**config.mk**
```make
export PLATFORM = ihp-sg13g2
export DESIGN_NAME = csa_accum_ctrl_flat
export DESIGN_NICKNAME = d
export VERILOG_FILES = /design/src/rtl/csa_accum_ctrl_if.sv /design/src/rtl/csa_accum_ctrl.sv /design/src/flat_wrapper.sv
export SDC_FILE = /design/constraint.sdc
export NUM_CORES = 1
export LEC_CHECK = 0
export BUFFER_PORTS_ARGS = -buffer_cell sg13g2_buf_2
export CAP_MARGIN = 40
export CORE_ASPECT_RATIO = 1.1
export CORE_MARGIN = 20
export CORE_UTILIZATION = 35
export CTS_CLUSTER_DIAMETER = 100
export DETAILED_ROUTE_END_ITERATION = 7
export GPL_TIMING_DRIVEN = 0
export SYNTH_ARGS = -nofsm -noshare
export SYNTH_HDL_FRONTEND = slang
export SYNTH_SLANG_ARGS = --single-unit
```
**constraint.sdc**
```tcl
create_clock -name clk -period 1.6 [get_ports clk]
set_clock_uncertainty 0.2 [all_clocks]
set_input_delay 0.24 -clock clk [delete_from_list [all_inputs] [get_ports clk]]
set_output_delay 0.24 -clock clk [all_outputs]
set_load 0.01 [all_outputs]
```
**src/rtl/csa_accum_ctrl_if.sv**
```systemverilog
// csa_accum_ctrl_if: operand stream in, result handshake out
interface csa_accum_ctrl_if #(
    parameter int WIDTH     = 8,
    parameter int OUT_WIDTH = 12
);
    logic                 in_valid;
    logic                 in_ready;
    logic [WIDTH-1:0]     in_data;
    logic                 out_valid;
    logic                 out_ready;
    logic [OUT_WIDTH-1:0] Sum;
    logic                 Co;
    modport master (output in_valid, in_data, out_ready, input in_ready, out_valid, Sum, Co);
    modport slave  (input in_valid, in_data, out_ready, output in_ready, out_valid, Sum, Co);
endinterface

```
**src/rtl/csa_accum_ctrl.sv**
```systemverilog
// csa_accum_ctrl: serial carry-save multi-operand accumulator, optional abort via CSA_ACCUM_ABORT_EN
module csa_accum_ctrl #(
    parameter int WIDTH     = 8,
    parameter int NUM_OPS   = 10,
    parameter int OUT_WIDTH = 12
) (
    input  logic                  clk,
    input  logic                  rst,
    input  logic                  start,
`ifdef CSA_ACCUM_ABORT_EN
    input  logic                  abort,
`endif
    output logic                  busy,
    output logic [7:0]            op_count,
    csa_accum_ctrl_if.slave       bus
);
    localparam int W = OUT_WIDTH + 1;
    typedef enum logic [1:0] {IDLE, ACCUM, RESOLVE, DONE} state_t;
    state_t state, nxt;
    logic [W-1:0] s, c, x;
    logic hs, last, kill;
    assign x = W'(bus.in_data);
`ifdef CSA_ACCUM_ABORT_EN
    assign kill = abort && (state == ACCUM || state == RESOLVE);
`else
    assign kill = 1'b0;
`endif
    // an aborted cycle's handshake is dropped
    assign hs   = bus.in_valid && bus.in_ready && !kill;
    assign last = hs && op_count == 8'(NUM_OPS - 1);
    always_ff @(posedge clk)
        state <= rst ? IDLE : nxt;
    always_comb begin
        nxt = state;
        unique case (state)
            IDLE:    nxt = start ? ACCUM : IDLE;
            ACCUM:   nxt = last ? RESOLVE : ACCUM;
            RESOLVE: nxt = DONE;
            DONE:    nxt = bus.out_ready ? IDLE : DONE;
        endcase
        if (kill) nxt = IDLE;
    end
    always_comb begin
        bus.in_ready  = state == ACCUM;
        bus.out_valid = state == DONE;
        busy          = state != IDLE;
    end
    always_ff @(posedge clk) begin
        if (rst) begin
            s        <= '0;
            c        <= '0;
            op_count <= '0;
            bus.Sum  <= '0;
            bus.Co   <= 1'b0;
        end else if (kill || (state == IDLE && start)) begin
            s        <= '0;
            c        <= '0;
            op_count <= '0;
        end else if (hs) begin
            s        <= s ^ c ^ x;
            c        <= ((s & c) | (s & x) | (c & x)) << 1;
            op_count <= op_count + 8'd1;
        end else if (state == RESOLVE) begin
            {bus.Co, bus.Sum} <= s + c;
        end
    end
endmodule
```
**src/flat_wrapper.sv**
```systemverilog
// flat-port wrapper written by rule: the top's interface ports become plain ports
module csa_accum_ctrl_flat 
#(
    parameter int WIDTH     = 8,
    parameter int NUM_OPS   = 10,
    parameter int OUT_WIDTH = 12
)
  (clk, rst, start, busy, op_count, bus_in_valid, bus_in_data, bus_out_ready, bus_in_ready, bus_out_valid, bus_Sum, bus_Co);
  csa_accum_ctrl_if #(.WIDTH(WIDTH), .OUT_WIDTH(OUT_WIDTH)) bus_i ();
  input  logic clk;
  input  logic rst;
  input  logic start;
  output logic busy;
  output logic [7:0] op_count;
  input wire logic [$bits(bus_i.in_valid)-1:0] bus_in_valid;
  input wire logic [$bits(bus_i.in_data)-1:0] bus_in_data;
  input wire logic [$bits(bus_i.out_ready)-1:0] bus_out_ready;
  output wire logic [$bits(bus_i.in_ready)-1:0] bus_in_ready;
  output wire logic [$bits(bus_i.out_valid)-1:0] bus_out_valid;
  output wire logic [$bits(bus_i.Sum)-1:0] bus_Sum;
  output wire logic [$bits(bus_i.Co)-1:0] bus_Co;
  assign bus_i.in_valid = bus_in_valid;
  assign bus_i.in_data = bus_in_data;
  assign bus_i.out_ready = bus_out_ready;
  assign bus_in_ready = bus_i.in_ready;
  assign bus_out_valid = bus_i.out_valid;
  assign bus_Sum = bus_i.Sum;
  assign bus_Co = bus_i.Co;
  csa_accum_ctrl #(.WIDTH(WIDTH), .NUM_OPS(NUM_OPS), .OUT_WIDTH(OUT_WIDTH)) u_core (.clk(clk), .rst(rst), .start(start), .busy(busy), .op_count(op_count), .bus(bus_i));
endmodule
```
==> results, run 1 <==
- The post-layout net count is 477.
- The number of buffers created by CTS is 9.
- Relative to the synthesized area, the layout overhead comes to 25.8%.
- The combinational cell fraction of total power is 6.1%.
- The congestion estimate from routability-driven global placement came to 0.503.
- TritonCTS built the clock tree.
- The sequential share of power is 71.1%.
- The fraction of final layout cells with drive strength greater than 1 is 16.6%.
- The via count of the first global-routing pass was 2506.
- The inserted tap cell count is 0.
- The slew at the pin closest to its max-slew limit is 0.288 ns.
- The tree is rooted in a buf_4.
- The count of buffers added on input and output ports is 36.
- After clock tree synthesis, the clock-pin slew on the worst setup and hold paths is 0.05 ns.
- The total power divided by cell area is 370 nW/um^2.
- In the post-synthesis netlist, the biggest area contributors are dfrbpq_1 (47%), xnor2_1 (9.9%), nor2_1 (8.3%).
- Counting buffers and inverters, the worst setup path is 12 cells deep.
- The detailed-routing iteration count for the pre-antenna-repair pass is 4.
- Traced cell by cell, the critical path runs through buf_2, nor2_2, o21ai_1, a221oi_1, buf_2, o21ai_1, buf_8, nand3_1, a21oi_2, nor4_2, nor3_2, a21oi_1.
- The hold path depth is 3.
- The worst setup path is captured at a flop.
- The worst setup slack after layout is -0.145 ns.
- After detailed routing, the number of vias per cell comes to 5.45.
- Clock latency on the worst-skew pair, taken at its later pin, is 0.23 ns.
- Once layout is complete, the utilization of the core stands at 45.7%.
- The first global-routing pass estimated 15700 um of wire.
- For this run, the top clock speed supported by timing is 0.573 GHz.
- Net switching is 16.1% of the power.
- The final sum of negative setup slack is -0.673 ns.
- Global routing finished with a remaining overflow of 0.
- STA puts the critical path data arrival time at 1.66 ns.
- The largest total area in the synthesized netlist belongs to dfrbpq_1.
- The max-capacitance violation count is 0.
- The part of the Yosys area used for sequential elements is 47.0%.
- The share of the clock period used by the worst path after layout is 109%.
- Data on the critical path is required at its endpoint by 1.52 ns.
- The critical path launch point type is a flop.
- The sum of routed wire length over all layers is 9880 um.
- The I/O pin count is 37.
- The flow ran to the end, but the final reports show violations.
- The slowest stage of the critical path belongs to the cell dfrbpq_2.
- The wire-length estimate of the detail-placed layout is 7080 um.
- The number of antenna diodes in the final layout is 0.
- Across the VDD grid, the largest voltage drop is 0.00584 V.
- The most common cell after layout, fill and taps aside is buf_1.
- The number of antenna violations at the first check in global routing came to 0.
- In the layout the commonest cells are buf_1 (56), nor2_1 (55), tiehi (48).
- Once detail routing completed, the nets flagged for antenna violations numbered 0.
- Measured along the y axis, the die boundary spans 165 um.
- Of the post-synthesis cell area, the dominant cell type holds 47.0%.
- For this run, the number of Yosys warnings is 1.
- The power after layout is 0.00233 W.
- The number of different library cells used by synthesis comes to 28.
- The number of DRC markers after the initial detailed-route iteration is 111.
- The worst reg2reg path depth is 12.
- Summing over every cut layer, the via total after detailed routing is 2555.
- The final cell count without fillers is 469.
- Row generation in the floorplan step produced 32 rows.
- The H-tree depth is 3.
- Setup violations remaining at the end of the flow were counted as 6.
- Setup repair after global routing could not meet its margin everywhere.
- The worst slew margin relative to its limit is 88.5%.
- The delay of the slowest cell on the worst path is 0.20 ns.
- Of all nets on the critical path, the largest fanout is 7.
- Counting tap cells, the placed design contains a total of 423 instances.
- Entering global routing, the biggest net connects 9 pins.
- For this design, the sink count on the clock tree is 48.
- The worst hold-check slack is 0.0121 ns.
- The final number of max-transition violations is 0.
- The critical path's top delay family is compound AO/OA/AOI/OAI gates.
- Dividing the detail-routed wire length by the instance count gives 21.1 um.
- The maximum count of clock buffers along a single path is 2.
- The net switching power figure is 0.000375 W.
- The number of fill cells in the layout is 851.
- By startpoint and endpoint, the worst setup path is classified as flop to flop.
- The time the worst path needs with I/O delays and setup is 1.74 ns.
- The number of buffers and inverters on the critical path is 3.
- The cell area that synthesis handed to floorplanning was 5000 um^2.
- The initial utilization of the core area, before any placement, comes to 36.3%.
- The worst min-delay path class is input pin to flop.
- The max-fanout violation count is 0.
- Cell internal power was estimated by the tool at 0.00195 W.
- The cell count after synthesis is 329.
- The count of final hold-check violations came to 0.
- The total die area is 25500 um^2.
- In the routed design, unresolved DRC markers number 0.
- A synthesized cell averages 15.2 um^2.
- In this run, synthesis produced a sequential element count of 48.
- The standby leakage power is 487 nW.
- The checks that failed: negative setup slack.
- The core area is 13800 um^2.
- The share of total power dissipated in the clock network is 22.8%.
- The width of the die is 154 um.
- The global-route usage over all layers is 5.42%.
## per-stage QoR
| stage | setup slack [ns] | cell area, um^2 |
|---|---|---|
| 6_report | -0.145 | 6290 |
| 2_1_floorplan | -0.0566 | 5350 |
| 4_1_cts | -0.0724 | 6230 |
| 3_3_place_gp | -0.288 | 5680 |
| 5_1_grt | -0.258 | 6290 |
| 3_5_place_dp | -0.362 | 5760 |
## path summary, 6_finish.rpt
| check | from | to | slack [ns] |
|---|---|---|---|
| min reg2reg | u_core.bus.Sum[11] | u_core.bus.Sum[11] | 0.10 |
| min | bus_in_data[0] | u_core.c[1] | 0.01 |
| max | u_core.s[2] | u_core.bus.Co | -0.14 |
| max reg2reg | u_core.s[2] | u_core.bus.Co | -0.14 |
## state kept, by name, summed over array words and instances, names as in the netlist
| name | flops |
|---|---|
| u_core.state | 2 |
| u_core.bus.Sum | 12 |
| u_core.s | 13 |
| u_core.bus.Co | 1 |
| u_core.op_count | 8 |
| u_core.c | 12 |
## power by group through the flow
stage	combinational, W	sequential (W)	clock [W]
2_1_floorplan	0.0000827	0.00167	0
3_3_place_gp	0.000120	0.00167	0
3_5_place_dp	0.000129	0.00167	0
4_1_cts	0.000134	0.00165	0.000546
5_1_grt	0.000160	0.00165	0.000590
6_report	0.000143	0.00165	0.000530
## area by class of cell
cell class / instances / area, um^2 / share of cell area [%]
multi-input cells: 258 / 2570 / 40.9
flip-flops and latches: 48 / 2370 / 37.7
repair buffers: 80 / 695 / 11.1
tie cells: 48 / 348 / 5.54
clock buffers: 16 / 181 / 2.89
plain buffers: 12 / 87.1 / 1.38
inverters: 7 / 38.1 / 0.606
## Yosys cell counts, drive strengths merged
cell type	instances
inv	7
nand4	2
nand3	21
nand2	41
buf	15
a221oi	3
a22oi	3
or2	2
nor3	8
and3	2
or3	1
nor2b	2
nand2b	3
a21oi	23
a21o	1
dfrbpq	48
nand3b	1
xor2	14
tiehi	1
xnor2	34
o21ai	28
nor4	4
and2	8
nor2	57
## repair_timing
item / in CTS / in global routing
pin swaps: 21 / 7
setup endpoints to repair: 10 / 14
setup buffers: 27 / 7
hold buffers: 1 / 0
endpoints found under the hold margin: 2 / 0
gates resized for setup: 17 / 4
## worst min-delay path: cells and delay by family
| kind | cells | cell delay [ns] |
|---|---|---|
| AOI/OAI and AO/OA | 1 | 0.06 |
| buffers and inverters | 1 | 0.07 |
| and+or+nand+nor | 1 | 0.04 |
## cell families (layout without fill, tap and decap cells)
group,count (synthesis),count (layout),share of synthesized area [%]
compound gates,58,58,11.1
other cells,1,48,0.145
xor+xnor,48,48,13.9
buf+inv,22,115,3.01
flops,48,48,47.0
simple gates,152,152,24.7
## metal layers
metal   wire, um  track usage (%)  vias up
Metal1         -                -     1360
Metal2      5320             14.4     1146
Metal3      4370             8.16       45
Metal4       182                0        4
Metal5         4                0        -
Power figures use the tool's default switching activity.
==> run 2: changes to the inputs <==
==> constraint.sdc (replaced) <==
create_clock -name clk -period 2 [get_ports clk]
set_clock_uncertainty 0.2 [all_clocks]
set_input_delay 0.3 -clock clk [delete_from_list [all_inputs] [get_ports clk]]
set_output_delay 0.3 -clock clk [all_outputs]
set_load 0.01 [all_outputs]
==> results, run 2 (synthesis gave the netlist of run 1 again) <==
- The flow ran to the end, and the final reports show no timing, DRC or antenna violations.
- The inserted tap cell count is 0 (unchanged).
- The max-capacitance violation count was 0 (unchanged).
- The worst-case setup slack after placement is 0.00850 ns (+0.370 ns).
- The global-route congestion overflow total was 0 (unchanged).
- The cell that appears most often on the critical path is o21ai_1.
- The clock tree root driver cell is buf_4.
- The max-fanout violation count was 0 (unchanged).
- The count of antenna-violating nets left after detailed routing is 0 (unchanged).
- The net switching power figure is 0.000285 W (-24%).
- Relative to the synthesized area, the layout overhead comes to 18.7%.
- The H-tree depth is 3 (unchanged).
- The worst min-delay path class is input pin to flop.
- The largest net degree at the start of global routing is 9 (unchanged).
- The power after layout came to 0.00180 W (-23%).
- The maximum achievable frequency was 0.546 GHz (-4.8%).
- The die boundary height is 165 um (unchanged).
- The cell with the biggest individual delay on the critical path is dfrbpq_2.
- The maximum count of clock buffers along a single path came to 2 (unchanged).
- The number of buffers created by CTS came to 9 (unchanged).
- The worst setup path is captured at a flop.
- The clock sink count was 48 (unchanged).
- The final core utilization is 43.1% (-2.6 points).
- The number of I/O port buffers was 36 (unchanged).
- The endpoint required time on the critical path was 1.90 ns (+0.38 ns).
- The final number of max-transition violations is 0 (unchanged).
- The post-layout net count is 453 (-5.0%).
- The standby leakage power is 504 nW (+3.4%).
- The total power divided by cell area is 303 nW/um^2 (-18%).
- The number of vias after detailed routing is 2393 (-6.3%).
- Leaving out fill and tap cells, the most frequent cell in the layout is nor2_1.
- The I/O pin count was 37 (unchanged).
- The detailed-routing iteration count for the pre-antenna-repair pass is 4 (unchanged).
- The sequential share of power is 73.5% (+2.4 points).
- The fraction of power spent switching nets was 15.8% (-0.32 points).
- The wire length of the first global-routing pass came to 14700 um (-6.8%).
- The delay of the slowest cell on the worst path is 0.22 ns (+0.02 ns).
- The largest registers in the layout are u_core.s (13), u_core.bus.Sum (12), u_core.c (12).
- In the layout the commonest cells are nor2_1 (57), tiehi (48), dfrbpq_1 (44).
- The sum of net half-perimeters after detailed placement is 6990 um (-1.3%).
- The worst setup path is launched from a flop.
- The DRC violation count after routing is 0 (unchanged).
- The signal on the critical path passes through a22oi_1, o21ai_1, a221oi_1, buf_2, buf_1, o21ai_1, buf_2, buf_1, nand3_1, a21oi_1, nor3_1, xnor2_1, o21ai_1.
- The core area is 13800 um^2 (unchanged).
- The width of the die is 154 um (unchanged).
- The placer congestion estimate is 0.503 (about the same).
- The count of final setup violators is 0 (-6).
- The time the worst path needs with I/O delays and setup was 1.83 ns (+0.0877 ns).
- The sum of routed wire length over all layers was 9270 um (-6.2%).
- The row count was 32 (unchanged).
- The critical path is of the flop to flop type.
- The cell internal power dissipation is 0.00152 W (-22%).
- The combinational cell fraction of total power is 5.8% (-0.3 points).
- Setup repair after global routing left no endpoint under its margin.
- The number of antenna violations at the first check in global routing is 0 (unchanged).
- The final sum of negative setup slack came to 0 ns (+0.673 ns).
- The mean number of vias per cell is 5.46 (+0.29%).
- The worst slew margin relative to its limit is 89.3% (+0.75 points).
- The global-route usage over all layers is 5.09% (-0.34 points).
- The number of flip-flops in the largest register is 13 (unchanged).
- The via count of the first global-routing pass is 2408 (-3.9%).
- The slew at the pin closest to its max-slew limit is 0.269 ns (-0.0189 ns).
- The worst setup slack after layout is 0.168 ns (+0.312 ns).
- The clock network latency to the later pin of the worst-skew pair is 0.23 ns (about the same).
- The effective utilization at floorplan was 36.3% (unchanged).
- The arrival time at the worst endpoint is 1.74 ns (+0.08 ns).
- The share of the clock period used by the worst path after layout is 91.6% (-17 points).
- The largest register by flop count is u_core.s.
- The peak supply drop was 0.00418 V (-28%).
- The critical-path maximum fanout is 7 (unchanged).
- The fraction of final layout cells with drive strength greater than 1 is 12.8% (-3.8 points).
- The final antenna diode count came to 0 (unchanged).
- TritonCTS built the clock tree.
- The number of fill cells in the layout came to 883 (+3.8%).
- The number of DRC markers after the initial detailed-route iteration is 86 (-23%).
- The average detailed-routed wire length per instance is 21.2 um (+0.49%).
- The clock transition at the registers of the reported paths is 0.05 ns (about the same).
- The count of final hold-check violations is 0 (unchanged).
- The total die area is 25500 um^2 (unchanged).
- The part of the power in the clock network is 20.7% (-2.1 points).
## run 2: routing by layer
layer	up-vias	wire, um	GRT usage [%]
Metal1	1304	-	-
Metal4	2	122	0
Metal5	-	12	0
Metal2	1060	4860	12.7
Metal3	27	4280	8.21
## run 2: worst max-delay path: cells and delay by family, from the launching register on
kind,cells,cell delay [ns]
AOI/OAI and AO/OA,6,0.61
buffers and inverters,4,0.40
DFF,1,0.22
xor gates and xnor gates,1,0.10
and+or+nand+nor,2,0.18
## run 2: repair_timing
item | CTS | global route
setup buffers | 3 | 3
pin swaps | 1 | 2
endpoints found under the setup margin | 1 | 5
gates resized for setup | 0 | 4
hold buffers | 0 | 0
## run 2: layout make-up
class | count | area (um^2) | area share [%]
Tie cell | 48 | 348 | 5.87
Buffer | 15 | 112 | 1.90
Multi-Input combinational cell | 258 | 2490 | 42.0
Clock buffer | 9 | 131 | 2.20
Sequential cell | 48 | 2360 | 39.8
Timing Repair Buffer | 53 | 454 | 7.65
Inverter | 7 | 38.1 | 0.642
## run 2: power by group through the flow
| stage | Sequential (W) | Combinational [W] | Clock, W |
|---|---|---|---|
| 6_report | 0.00132 | 0.000105 | 0.000373 |
| 3_3_place_gp | 0.00134 | 0.0000958 | 0 |
| 5_1_grt | 0.00132 | 0.000118 | 0.000421 |
| 4_1_cts | 0.00132 | 0.000104 | 0.000389 |
| 3_5_place_dp | 0.00134 | 0.000102 | 0 |
| 2_1_floorplan | 0.00134 | 0.0000658 | 0 |
## run 2: final timing paths
path,to,cells after the start,startpoint,slack (ns)
min reg2reg,u_core.bus.Sum[2],2,u_core.bus.Sum[2],0.09
max,u_core.bus.Sum[10],13,u_core.s[1],0.17
min,u_core.bus.Sum[1],2,rst,0.01
max reg2reg,u_core.bus.Sum[10],13,u_core.s[1],0.17
## run 2: stage by stage
step                hold WS [ns]  cell area [um^2]  cells
global route             0.00334              5930    438
CTS                      0.00285              5900    435
global placement          0.0791              5670    412
detailed placement        0.0866              5750    423
floorplan                 0.0919              5340    376
finish                    0.0119              5930    438
==> run 3: changes to the inputs <==
--- a/config.mk
+++ b/config.mk
@@ -5,7 +5,7 @@
 export SDC_FILE = /design/constraint.sdc
 export NUM_CORES = 1
 export LEC_CHECK = 0
-export BUFFER_PORTS_ARGS = -buffer_cell sg13g2_buf_2
+export BUFFER_PORTS_ARGS = -buffer_cell sg13g2_buf_4
 export CAP_MARGIN = 40
 export CORE_ASPECT_RATIO = 1.1
 export CORE_MARGIN = 20
==> results, run 3 (synthesis gave the netlist of run 1 again) <==
- The run finished with clean final reports.
- The number of I/O port buffers came to 36 (unchanged).
- The mean number of vias per cell was 5.48 (+0.31%).
- The register area was 2350 um^2 (-0.23%).
- The peak supply drop is 0.0177 V (+320%).
- The row count came to 32 (unchanged).
- The area of combinational cells with multiple inputs was 2500 um^2 (+0.29%).
- Leaving out fill and tap cells, the most frequent cells in the layout are nor2_1 (57), tiehi (48), dfrbpq_1 (47).
- The type of the worst setup path is flop to flop.
- The arrival time at the worst endpoint was 1.75 ns (about the same).
- More flip-flops sit in one register than any other, and that register is u_core.s.
- The DRC violation count after routing is 0 (unchanged).
- The core area is 13800 um^2 (unchanged).
- The via count of the first global-routing pass is 2489 (+3.4%).
- The clock tree root driver cell is buf_4.
- The H-tree depth is 3 (unchanged).
- The count of final hold-check violations is 0 (unchanged).
- The number of flip-flops in the largest register is 13 (unchanged).
- The endpoint required time on the critical path is 1.91 ns (about the same).
- The post-layout net count was 452 (-0.22%).
- The clock transition at the registers of the reported paths is 0.05 ns (about the same).
- The count of antenna-violating nets left after detailed routing is 0 (unchanged).
- The endpoint kind of the worst setup timing path is a flop.
- The delay of the slowest cell on the worst path is 0.25 ns (+0.03 ns).
- The count of final setup violators was 0 (unchanged).
- The final antenna diode count is 0 (unchanged).
- The global-route congestion overflow total is 0 (unchanged).
- The final core utilization is 44.7% (+1.6 points).
- The sum of net half-perimeters after detailed placement is 7080 um (+1.3%).
- The max-capacitance violation count is 0 (unchanged).
- The worst slew margin relative to its limit is 89.2% (about the same).
- The hold path depth was 3 (+1).
- The cell area after layout is 6150 um^2 (+3.6%).
- The largest individual stage delay along the critical path comes from the cell dfrbpq_1.
- The inserted tap cell count is 0 (unchanged).
- The average detailed-routed wire length per instance is 21.0 um (-0.94%).
- The share of the clock period used by the worst path after layout came to 91.9% (+0.30 points).
- The fraction of final layout cells with drive strength greater than 1 is 12.6% (-0.20 points).
- The worst register-to-register path begins at u_core.s[1].
- The clock sink count is 48 (unchanged).
- The destination of the worst register-to-register timing path is u_core.bus.Co.
- The standby leakage power is 498 nW (-1.1%).
- The setup slack on the worst flop-to-flop path came to 0.16 ns (about the same).
- The number of antenna violations at the first check in global routing is 0 (unchanged).
- The number of instances in the placed design was 423 (unchanged).
- The critical path launch point type is a flop.
- The total die area was 25500 um^2 (unchanged).
- The min-delay analysis places its worst path in the category input pin to flop.
- The largest net degree at the start of global routing was 9 (unchanged).
- The most critical setup path has its startpoint at u_core.s[1].
- The worst hold-check slack is 0.0549 ns (+0.0430 ns).
- The width of the die came to 154 um (unchanged).
- The final cell count without fillers is 437 (-0.23%).
- The time the worst path needs with I/O delays and setup is 1.84 ns (+0.00597 ns).
- The slew at the pin closest to its max-slew limit is 0.271 ns (+0.00200 ns).
- The global-route usage over all layers is 5.24% (+0.15 points).
- The post-place instance area is 5940 um^2 (+3.4%).
- The I/O pin count is 37 (unchanged).
- Leaving out fill and tap cells, the most frequent cell in the layout is nor2_1.
- The start point of the worst min-delay path is bus_in_data[0].
- The die boundary height was 165 um (unchanged).
- The wire length of the first global-routing pass is 15100 um (+3.0%).
- The total power divided by cell area is 293 nW/um^2 (-3.4%).
- The final number of max-transition violations is 0 (unchanged).
- The number of DRC markers after the initial detailed-route iteration is 144 (+67%).
- The worst-case hold path end point is u_core.c[1].
- The max-fanout violation count is 0 (unchanged).
- The number of vias after detailed routing is 2395 (+0.084%).
- The power after layout was 0.00180 W (+0.10%).
- The worst reg2reg path depth is 11 (-2).
- The clock network latency to the later pin of the worst-skew pair is 0.23 ns (about the same).
- In the final layout, the registers with the most flip-flops are u_core.s (13), u_core.bus.Sum (12), u_core.c (12).
- The detailed-routing iteration count for the pre-antenna-repair pass is 4 (unchanged).
- The number of fill cells in the layout is 857 (-2.9%).
- The TritonCTS clock tree is built.
- The number of buffers created by CTS is 9 (unchanged).
- The placer congestion estimate is 0.503 (about the same).
- The area overhead of the layout relative to synthesis is 23.0%.
- The sum of routed wire length over all layers is 9160 um (-1.2%).
- The critical path goes through a22oi_1, o21ai_1, a221oi_1, buf_2, o21ai_1, buf_2, nand3_1, a21oi_2, nor4_1, nor3_1, a21oi_1.
- The maximum count of clock buffers along a single path came to 2 (unchanged).
- The effective utilization at floorplan is 36.3% (unchanged).
- The maximum achievable frequency is 0.544 GHz (-0.32%).
- The critical-path maximum fanout came to 7 (unchanged).
[run 3: changes by cell type in the layout (fill, tap and decap cells not counted), sizes merged]
cell         delta
buf             -2
dlygate4sd3     +1
[run 3: critical path, delay by kind of cell (launching register included)]
kind,cells,cell delay [ns]
and+or+nand+nor,3,0.32
AOI/OAI and AO/OA,6,0.70
DFF,1,0.25
buffers and inverters,2,0.25
[run 3: repair_timing]
action | in CTS | in global routing
endpoints found under the setup margin | 3 | 5
setup buffers | 1 | 3
gates resized for setup | 0 | 2
hold buffers | 0 | 1
hold endpoints to repair | 0 | 2
pin swaps | 1 | 3
[run 3: area by class of cell]
class,count,area share [%]
Clock buffer,9,2.12
Multi-Input combinational cell,258,40.6
Inverter,7,0.620
Sequential cell,48,38.3
Buffer,15,1.83
Tie cell,48,5.67
Timing Repair Buffer,52,10.9
[run 3: worst max path at each step]
stage	endpoint	slack, ns	cells after the start
floorplan	u_core.bus.Co	0.30	9
global placement	u_core.bus.Co	0.05	9
CTS	u_core.bus.Sum[10]	0.06	9
global route	u_core.bus.Sum[11]	-0.04	11
finish	u_core.bus.Co	0.16	11
detailed placement	u_core.bus.Co	-0.009	9
[run 3: per-stage QoR]
step / worst slack, ns / TNS, ns
after floorplan: 0.296 / 0
after global placement: 0.0463 / 0
after detailed placement: -0.00932 / -0.0122
after CTS: 0.0646 / 0
after global routing: -0.0362 / -0.0362
final: 0.162 / 0
[run 3: power breakdown]
group | internal [W] | switching (W) | total, W
Combinational | 0.0000467 | 0.0000653 | 0.000112
Clock | 0.000165 | 0.000203 | 0.000369
Sequential | 0.00131 | 0.0000115 | 0.00132
[run 3: metal layers]
layer | track usage, % | wire (um) | vias to the layer above
Metal4 | 0.0186 | 267 | 0
Metal2 | 13.4 | 4590 | 1056
Metal1 | - | - | 1301
Metal5 | 0 | 0 | -
Metal3 | 8.26 | 4310 | 38
